<file path="src/rtl/bitsel_pkg.sv">
// bitsel_pkg: shared FSM type, defaults and helpers for the bit-select routing controller
package bitsel_pkg;
    localparam int DEFAULT_WIDTH = 4;
    typedef enum logic [1:0] {RUN = 2'd0, DRAIN = 2'd1, SWAP = 2'd2} state_t;
    function automatic int unsigned identity_sel(int unsigned i);
        return i;
    endfunction
endpackage

</file>
<file path="src/rtl/bitsel_route_dp.sv">
// bitsel_route_dp: combinational per-lane bit-select mux driven by a flattened select vector
module bitsel_route_dp
    import bitsel_pkg::*;
#(
    parameter int WIDTH = DEFAULT_WIDTH,
    parameter int SELW = $clog2(WIDTH)
) (
    input  logic [WIDTH-1:0]      in_data,
    input  logic [WIDTH*SELW-1:0] sel,
    output logic [WIDTH-1:0]      out_data
);
    for (genvar i = 0; i < WIDTH; i++) begin : g_lane
        logic [SELW-1:0] s;
        assign s = sel[i*SELW +: SELW];
        // out-of-range sources only exist for non-power-of-2 widths and read as 0
        assign out_data[i] = (int'(s) < WIDTH) ? in_data[s] : 1'b0;
    end
endmodule

</file>
<file path="src/rtl/bitsel_route_ctrl.sv">
// bitsel_route_ctrl: registered bit-select router with double-buffered selects and drain-before-swap commit
module bitsel_route_ctrl
    import bitsel_pkg::*;
#(
    parameter int WIDTH = DEFAULT_WIDTH,
    parameter int SELW = $clog2(WIDTH)
) (
    input  logic             CLK,
    input  logic             ASYNCRESETN,
    input  logic             in_valid,
    output logic             in_ready,
    input  logic [WIDTH-1:0] in_data,
    output logic             out_valid,
    input  logic             out_ready,
    output logic [WIDTH-1:0] out_data,
    input  logic             cfg_valid,
    output logic             cfg_ready,
    input  logic [SELW-1:0]  cfg_lane,
    input  logic [SELW-1:0]  cfg_src,
    input  logic             cfg_commit,
    output logic             commit_done,
    output logic             cfg_err,
    output logic             busy
);
    state_t state;
    logic [WIDTH*SELW-1:0] active, shadow, ident;
    logic [WIDTH-1:0] routed;
    logic accept, cfg_wr, cfg_legal;
    always_comb begin
        ident = '0;
        for (int i = 0; i < WIDTH; i++) ident[i*SELW +: SELW] = SELW'(identity_sel(i));
    end
    assign in_ready  = (state == RUN) && (!out_valid || out_ready);
    assign cfg_ready = (state == RUN);
    assign busy      = (state != RUN);
    assign accept    = in_valid && in_ready;
    assign cfg_wr    = cfg_valid && cfg_ready;
    assign cfg_legal = (int'(cfg_lane) < WIDTH) && (int'(cfg_src) < WIDTH);
    bitsel_route_dp #(.WIDTH(WIDTH), .SELW(SELW)) u_dp (
        .in_data (in_data),
        .sel     (active),
        .out_data(routed)
    );
    always_ff @(posedge CLK or negedge ASYNCRESETN) begin
        if (!ASYNCRESETN) begin
            state       <= RUN;
            active      <= ident;
            shadow      <= ident;
            out_valid   <= 1'b0;
            out_data    <= '0;
            commit_done <= 1'b0;
            cfg_err     <= 1'b0;
        end else begin
            commit_done <= (state == SWAP);
            if (accept) begin
                out_valid <= 1'b1;
                out_data  <= routed;
            end else if (out_ready) begin
                out_valid <= 1'b0;
            end
            if (cfg_wr && cfg_legal) shadow[cfg_lane*SELW +: SELW] <= cfg_src;
            if (cfg_wr && !cfg_legal) cfg_err <= 1'b1;
            // the swap only happens once the output register is empty or emptying
            case (state)
                RUN:     if (cfg_commit) state <= DRAIN;
                DRAIN:   if (!out_valid || out_ready) state <= SWAP;
                SWAP:    begin
                    active <= shadow;
                    state  <= RUN;
                end
                default: state <= RUN;
            endcase
        end
    end
endmodule

</file>
<file path="config.mk">
export PLATFORM = ihp-sg13g2
export DESIGN_NAME = bitsel_route_ctrl
export DESIGN_NICKNAME = d
export VERILOG_FILES = /design/src/rtl/bitsel_pkg.sv /design/src/rtl/bitsel_route_dp.sv /design/src/rtl/bitsel_route_ctrl.sv
export SDC_FILE = /design/constraint.sdc
export NUM_CORES = 1
export LEC_CHECK = 0
export BUFFER_PORTS_ARGS = -buffer_cell sg13g2_buf_2
export CAP_MARGIN = 20
export CORE_AREA = 18 18 81 84
export CTS_BUF_LIST = sg13g2_buf_4 sg13g2_buf_8 sg13g2_buf_16
export DETAILED_ROUTE_END_ITERATION = 16
export DIE_AREA = 0 0 99 102
export GPL_ROUTABILITY_DRIVEN = 0
export PLACE_DENSITY = 0.72
export SLEW_MARGIN = 30
export SYNTH_ARGS = -nofsm -noshare
export SYNTH_HDL_FRONTEND = slang
export SYNTH_SLANG_ARGS = --single-unit
</file>
<file path="constraint.sdc">
create_clock -name CLK -period 1.2 [get_ports CLK]
set_input_delay 0.36 -clock CLK [delete_from_list [all_inputs] [get_ports CLK]]
set_output_delay 0.36 -clock CLK [all_outputs]
set_load 0.01 [all_outputs]
</file>
==> out/results.tsv, run 1 <==
stage	metric	value	unit
status	status	finished, final reports clean	
clock_tree	cts_buffers	5	
detailed_routing	wl_metal4	0	microns
clock_tree	cts_resized	0	
global_routing	grt_max_degree	9	
critical_path	reg2reg_depth	4	
logic_synthesis	muxShareOfSynthArea	27.1	%
finish	syn_to_final_growth	14.6	%
logic_synthesis	ys_seq_elements	24	
finish	drive_gt1_share	28.7	%
sta	fin_crit_sh	89.7	%
floorplan	dieWidth	99	microns
critical_path	r2r_start	state[0]$_DFFE_PN0P_	
critical_path	crit_path_top_delay_cell	dfrbpq_1	
critical_path	cp.required	0.84	ns
finish	final_cell_mix	dfrbpq_1 (24), buf_2 (22), mux2_1 (20)	
clock_tree	root_buffer	buf_4	
clock_tree	numClockSinks	24	
clock_tree	clkTransAtPathRegs	0.04	ns
floorplan	ios	24	
sta	holdWs	0.288	ns
critical_path	path_depth	3	
logic_synthesis	synthSimpleGateAreaFrac	7.05	%
clock_tree	post_cts.repair.setup_buffers	0	
detailed_routing	routedLengthmetal2	1340	microns
job	cap_violations	0	
critical_path	startpoint_type	flip-flop	
global_routing	first_global_vias	661	
detailed_routing	wl_metal3	1250	microns
finish	fill_cells	208	
logic_synthesis	ys_seq_area_share	61.8	%
critical_path	path_buf_inv	1	
global_routing	grt_use_total	4.10	%
detailed_routing	drt_iter0_drc	21	
power_and_ir_drop	leakage	129	nW
min_path	hold_start	state[1]$_DFFE_PN0P_	
floorplan	die_y	102	microns
floorplan	dieArea	10100	sq um
finish	final_common_cell	dfrbpq_1	
sta	rsz0062_at_grt	no	
finish	diodes	0	
global_routing	antenna_found_initial	0	
clock_tree	htreeDepth	2	
detailed_routing	topRoutingLayerUsed	Metal3	
critical_path	end_kind	primary output	
critical_path	endpoint	in_ready	
detailed_routing	wl	2590	microns
logic_synthesis	synth_comb_area_leader	multiplexers	
logic_synthesis	yosys.cell_types.count	18	
detailed_routing	drc	0	
sta	clock_skew	0.00540	ns
floorplan	initial_utilization	47.5	%
clock_tree	cts_buffer_depth	2	
critical_path	critPathLaunch	state[0]$_DFFE_PN0P_	
sta	hold_viol	0	
sta	finalMaxSlewViolations	0	
logic_synthesis	syn_area	1900	sq um
power_and_ir_drop	p_total	2.84	mW
clock_tree	ctsHoldBuffers	0	
clock_tree	cts_tree	built	
critical_path	timing.rr.end	out_data[2]$_DFFE_PN0P_	
critical_path	worstSetupPathType	flip-flop to primary output	
sta	setup_violations	0	
critical_path	rrSetupSlack	0.25	ns
logic_synthesis	netlist_instances	73	
finish	multi_input_area	659	sq um
global_routing	overflow	0	
detailed_routing	avgViaCountPerCell	5.84	
power_and_ir_drop	irDropWorstVdd	8410	uV
floorplan	core	4010	sq um
logic_synthesis	ys_top_cells_by_area	dfrbpq_1 (62%), mux2_1 (19%), mux4_1 (8.0%)	
global_routing	grt_pass1_wl	4220	microns
detailed_routing	wl_per_cell	25.6	microns
sta	fin_crit	1.08	ns
power_and_ir_drop	power_density	1300	nW/um^2
logic_synthesis	synth_area_leader_cell	dfrbpq_1	
critical_path	crit_chain	or2_2 > nor2_1 > buf_2	
critical_path	cp_max_fo	5	
floorplan	taps	0	
sta	worstMarginPinSlew	0.245	ns
clock_tree	clk_latency	0.19	ns
logic_synthesis	synth_nets	87	
detailed_routing	ant_nets	0	
critical_path	max_stage_delay	0.21	ns
finish	final-seq-area	1180	sq um
sta	worst_slew_margin_rel	90.2	%
critical_path	timing.critical_path.max_delay_family	simple AND/OR/NAND/NOR gates	
min_path	hp-class	flip-flop to flip-flop	
detailed_routing	firstDrtPassIters	4	
sta	max_freq	0.929	GHz
logic_synthesis	synth_xor_area_share	0	%
detailed_routing	num_vias	590	
floorplan	rows	17	
logic_synthesis	synthDominantCellAreaShare	61.8	%
min_path	hold_path_depth	1	
placement	portBuffers	22	
critical_path	arrival	0.72	ns
logic_synthesis	yosys_warnings	1	
sta	tns	0	ns
placement	dp_hpwl	2150	microns
sta	drv_fanout	0	
finish	nets	117	
logic_synthesis	syn_area_per_cell	26.1	sq um
logic_synthesis	synth_compound_area_share	0.477	%
## through the flow
stage / worst slack (ns) / cells / area (sq um) / util, %
floorplan: 0.331 / 73 / 1900 / -
global placement: 0.184 / 96 / 2110 / 52.6
detailed placement: 0.151 / 96 / 2110 / 52.6
CTS: 0.112 / 101 / 2180 / 54.4
global route: 0.0690 / 101 / 2180 / 54.4
finish: 0.123 / 101 / 2180 / 54.4
## report_power, final
group          internal, mW  switching (mW)  total, mW
logic                 0.505           0.246      0.751
clock network         0.153           0.158      0.311
registers              1.63           0.150       1.78
## worst min-delay path by stage
stage                                 endpoint  slack (ns)
after floorplan           state[0]$_DFFE_PN0P_        0.25
after global placement    state[0]$_DFFE_PN0P_        0.27
after detailed placement  state[0]$_DFFE_PN0P_        0.28
after CTS                 state[0]$_DFFE_PN0P_        0.29
after global routing      state[0]$_DFFE_PN0P_        0.31
final                     state[0]$_DFFE_PN0P_        0.29
## cells in the mapped netlist
master / number
a21oi_1: 1
and4_1: 1
buf_1: 2
buf_2: 1
dfrbpq_1: 24
inv_1: 5
inv_4: 1
mux2_1: 20
mux4_1: 4
nand2_1: 1
nand2b_1: 1
nand3_1: 1
nand4_1: 3
nor2_1: 2
nor2b_1: 3
nor3_1: 1
or2_2: 1
tielo: 1
## per-layer routing
metal / vias to the layer above / global-route usage [%]
Metal3: 0 / 7.13
Metal5: - / 0
Metal4: 0 / 0
Metal2: 250 / 9.45
Metal1: 340 / -
## state kept, by name (all words and copies together) (netlist names)
| signal | cells |
|---|---|
| state | 2 |
| active | 8 |
| out_valid | 1 |
| out_data | 4 |
| commit_done | 1 |
| shadow | 8 |
## logic make-up after synthesis
group | count (synthesis)
mux | 24
simple gates | 14
buf+inv | 9
compound gates | 1
flops | 24
other cells | 1
## final cells by class
| class | instances | share of cell area [%] |
|---|---|---|
| Clock buffer | 5 | 3.33 |
| Sequential cell | 24 | 53.9 |
| Inverter | 6 | 1.75 |
| Multi-Input combinational cell | 39 | 30.2 |
| Timing Repair Buffer | 26 | 10.5 |
| Tie cell | 1 | 0.333 |
No activity file was read; power rests on OpenSTA's default activity.
==> run 2, diff against run 1 <==
--- a/config.mk
+++ b/config.mk
@@ -7,12 +7,11 @@
 export LEC_CHECK = 0
 export BUFFER_PORTS_ARGS = -buffer_cell sg13g2_buf_2
 export CAP_MARGIN = 20
-export CORE_AREA = 18 18 81 84
+export CORE_UTILIZATION = 40
 export CTS_BUF_LIST = sg13g2_buf_4 sg13g2_buf_8 sg13g2_buf_16
 export DETAILED_ROUTE_END_ITERATION = 16
-export DIE_AREA = 0 0 99 102
 export GPL_ROUTABILITY_DRIVEN = 0
-export PLACE_DENSITY = 0.72
+export PLACE_DENSITY = 0.61
 export SLEW_MARGIN = 30
 export SYNTH_ARGS = -nofsm -noshare
 export SYNTH_HDL_FRONTEND = slang
==> constraint.sdc (replaced) <==
create_clock -name CLK -period 1.2 [get_ports CLK]
set_input_delay 0.12 -clock CLK [delete_from_list [all_inputs] [get_ports CLK]]
set_output_delay 0.12 -clock CLK [all_outputs]
set_load 0.01 [all_outputs]
==> out/results.tsv, run 2 (synthesized netlist as in run 1, its figures left out) <==
stage	metric	value	unit
status	status	finished, final reports clean	
power_and_ir_drop	swShare	19.7	%
detailed_routing	avgViaCountPerCell	5.99	
sta	fin_crit_sh	78.7	%
sta	tns	0	ns
global_routing	grt_pass1_wl	4370	microns
floorplan	rows	17	
sta	clock_skew	0.00199	ns
finish	nets	117	
power_and_ir_drop	irDropWorstVdd	10200	uV
detailed_routing	drt_iter0_drc	33	
critical_path	cp_max_fo	6	
job	cap_violations	0	
sta	setup_violations	0	
finish	syn_to_final_growth	14.6	%
critical_path	end_kind	flip-flop	
global_routing	first_global_vias	666	
finish	final_common_cell	dfrbpq_1	
critical_path	arrival	1.02	ns
detailed_routing	drc	0	
detailed_routing	ant_nets	0	
global_routing	grt_max_degree	9	
sta	drv_fanout	0	
clock_tree	numClockSinks	24	
clock_tree	cts_buffer_depth	2	
finish	reg.largest.list	active x8, shadow x8, out_data x4	
power_and_ir_drop	p_switching	0.561	mW
finish	fill_cells	252	
detailed_routing	wl	2680	microns
floorplan	die_y	104	microns
critical_path	cp.required	1.27	ns
floorplan	core	4410	sq um
clock_tree	post_cts.repair.setup_buffers	0	
sta	fin_crit	0.945	ns
power_and_ir_drop	power_frac_seq	62.6	%
floorplan	dieArea	10800	sq um
clock_tree	cts_resized	0	
power_and_ir_drop	leakage	151	nW
floorplan	initial_utilization	43.2	%
clock_tree	clk_latency	0.19	ns
critical_path	startpoint_type	flip-flop	
clock_tree	htreeDepth	2	
finish	drive_gt1_share	28.7	%
min_path	hp-class	primary input to flip-flop	
finish	diodes	0	
clock_tree	cts_tree	built	
floorplan	taps	0	
clock_tree	root_buffer	buf_4	
power_and_ir_drop	p_total	2.85	mW
detailed_routing	firstDrtPassIters	3	
global_routing	grt_use_total	3.88	%
sta	max_freq	1.06	GHz
clock_tree	cts_buffers	5	
sta	rsz0062_at_grt	no	
power_and_ir_drop	power_density	1310	nW/um^2
clock_tree	ctsHoldBuffers	0	
sta	worstMarginPinSlew	0.240	ns
floorplan	ios	24	
sta	hold_viol	0	
detailed_routing	wl_per_cell	26.6	microns
placement	dp_hpwl	2160	microns
sta	worst_slew_margin_rel	90.4	%
critical_path	worstSetupPathType	flip-flop to flip-flop	
sta	finalMaxSlewViolations	0	
floorplan	dieWidth	104	microns
power_and_ir_drop	clkPwrFrac	11.0	%
power_and_ir_drop	intPower	2.29	mW
finish	final_cell_mix	dfrbpq_1 (24), buf_2 (22), mux2_1 (20)	
detailed_routing	num_vias	605	
finish	postLayoutCoreUtil	49.4	%
global_routing	overflow	0	
placement	portBuffers	22	
clock_tree	clkTransAtPathRegs	0.04	ns
global_routing	antenna_found_initial	0	
power_and_ir_drop	pwr-share-comb	26.5	%
## run 2: final timing paths
| check | endpoint | from | cells after the start | slack (ns) |
|---|---|---|---|---|
| worst min register to register | state[0]$_DFFE_PN0P_ | state[1]$_DFFE_PN0P_ | 1 | 0.28 |
| worst min-delay path | shadow[0]$_DFFE_PN0P_ | cfg_src[0] | 2 | 0.14 |
| max in group asynchronous | active[2]$_DFFE_PN1P_ | ASYNCRESETN | 2 | 0.74 |
| min in group asynchronous | active[4]$_DFFE_PN0P_ | ASYNCRESETN | 1 | 0.17 |
| worst max register to register | out_data[2]$_DFFE_PN0P_ | state[0]$_DFFE_PN0P_ | 4 | 0.26 |
| worst max-delay path | out_data[2]$_DFFE_PN0P_ | state[0]$_DFFE_PN0P_ | 4 | 0.26 |
## run 2: per-stage QoR
step           instance area (sq um)  cells  worst slack [ns]  hold WS (ns)
2_1_floorplan                   1900     73             0.345         0.217
3_3_place_gp                    2110     96             0.296         0.261
3_5_place_dp                    2110     96             0.260         0.274
4_1_cts                         2180    101             0.245         0.131
5_1_grt                         2180    101             0.179         0.130
6_report                        2180    101             0.255         0.136
## run 2: power groups by stage
| stage | Clock (mW) | Combinational (mW) | Sequential (mW) |
|---|---|---|---|
| finish | 0.312 | 0.755 | 1.78 |
| global route | 0.356 | 0.830 | 1.83 |
| CTS | 0.319 | 0.765 | 1.79 |
| detailed placement | 0 | 0.764 | 1.81 |
| global placement | 0 | 0.756 | 1.80 |
| floorplan | 0 | 0.548 | 1.78 |
## run 2: final cells by class
class	count	area (sq um)	share of cell area (%)
timing repair buffer	26	229	10.5
multi-input combinational	39	659	30.2
tie	1	7.26	0.333
inverter	6	38.1	1.75
sequential	24	1180	53.9
clock buffer	5	72.6	3.33
## run 2: routing by layer
layer | vias to the layer above | global-route usage [%] | wire length, microns
Metal1 | 338 | - | -
Metal5 | - | 0 | 0
Metal2 | 262 | 8.52 | 1190
Metal3 | 5 | 7.14 | 1490
Metal4 | 0 | 0 | 7
## run 2: critical path, stage by stage (launching register included)
cell      delay [ns]
dfrbpq_1        0.21
or2_2           0.17
inv_4           0.05
nand3_1         0.22
mux2_1          0.19
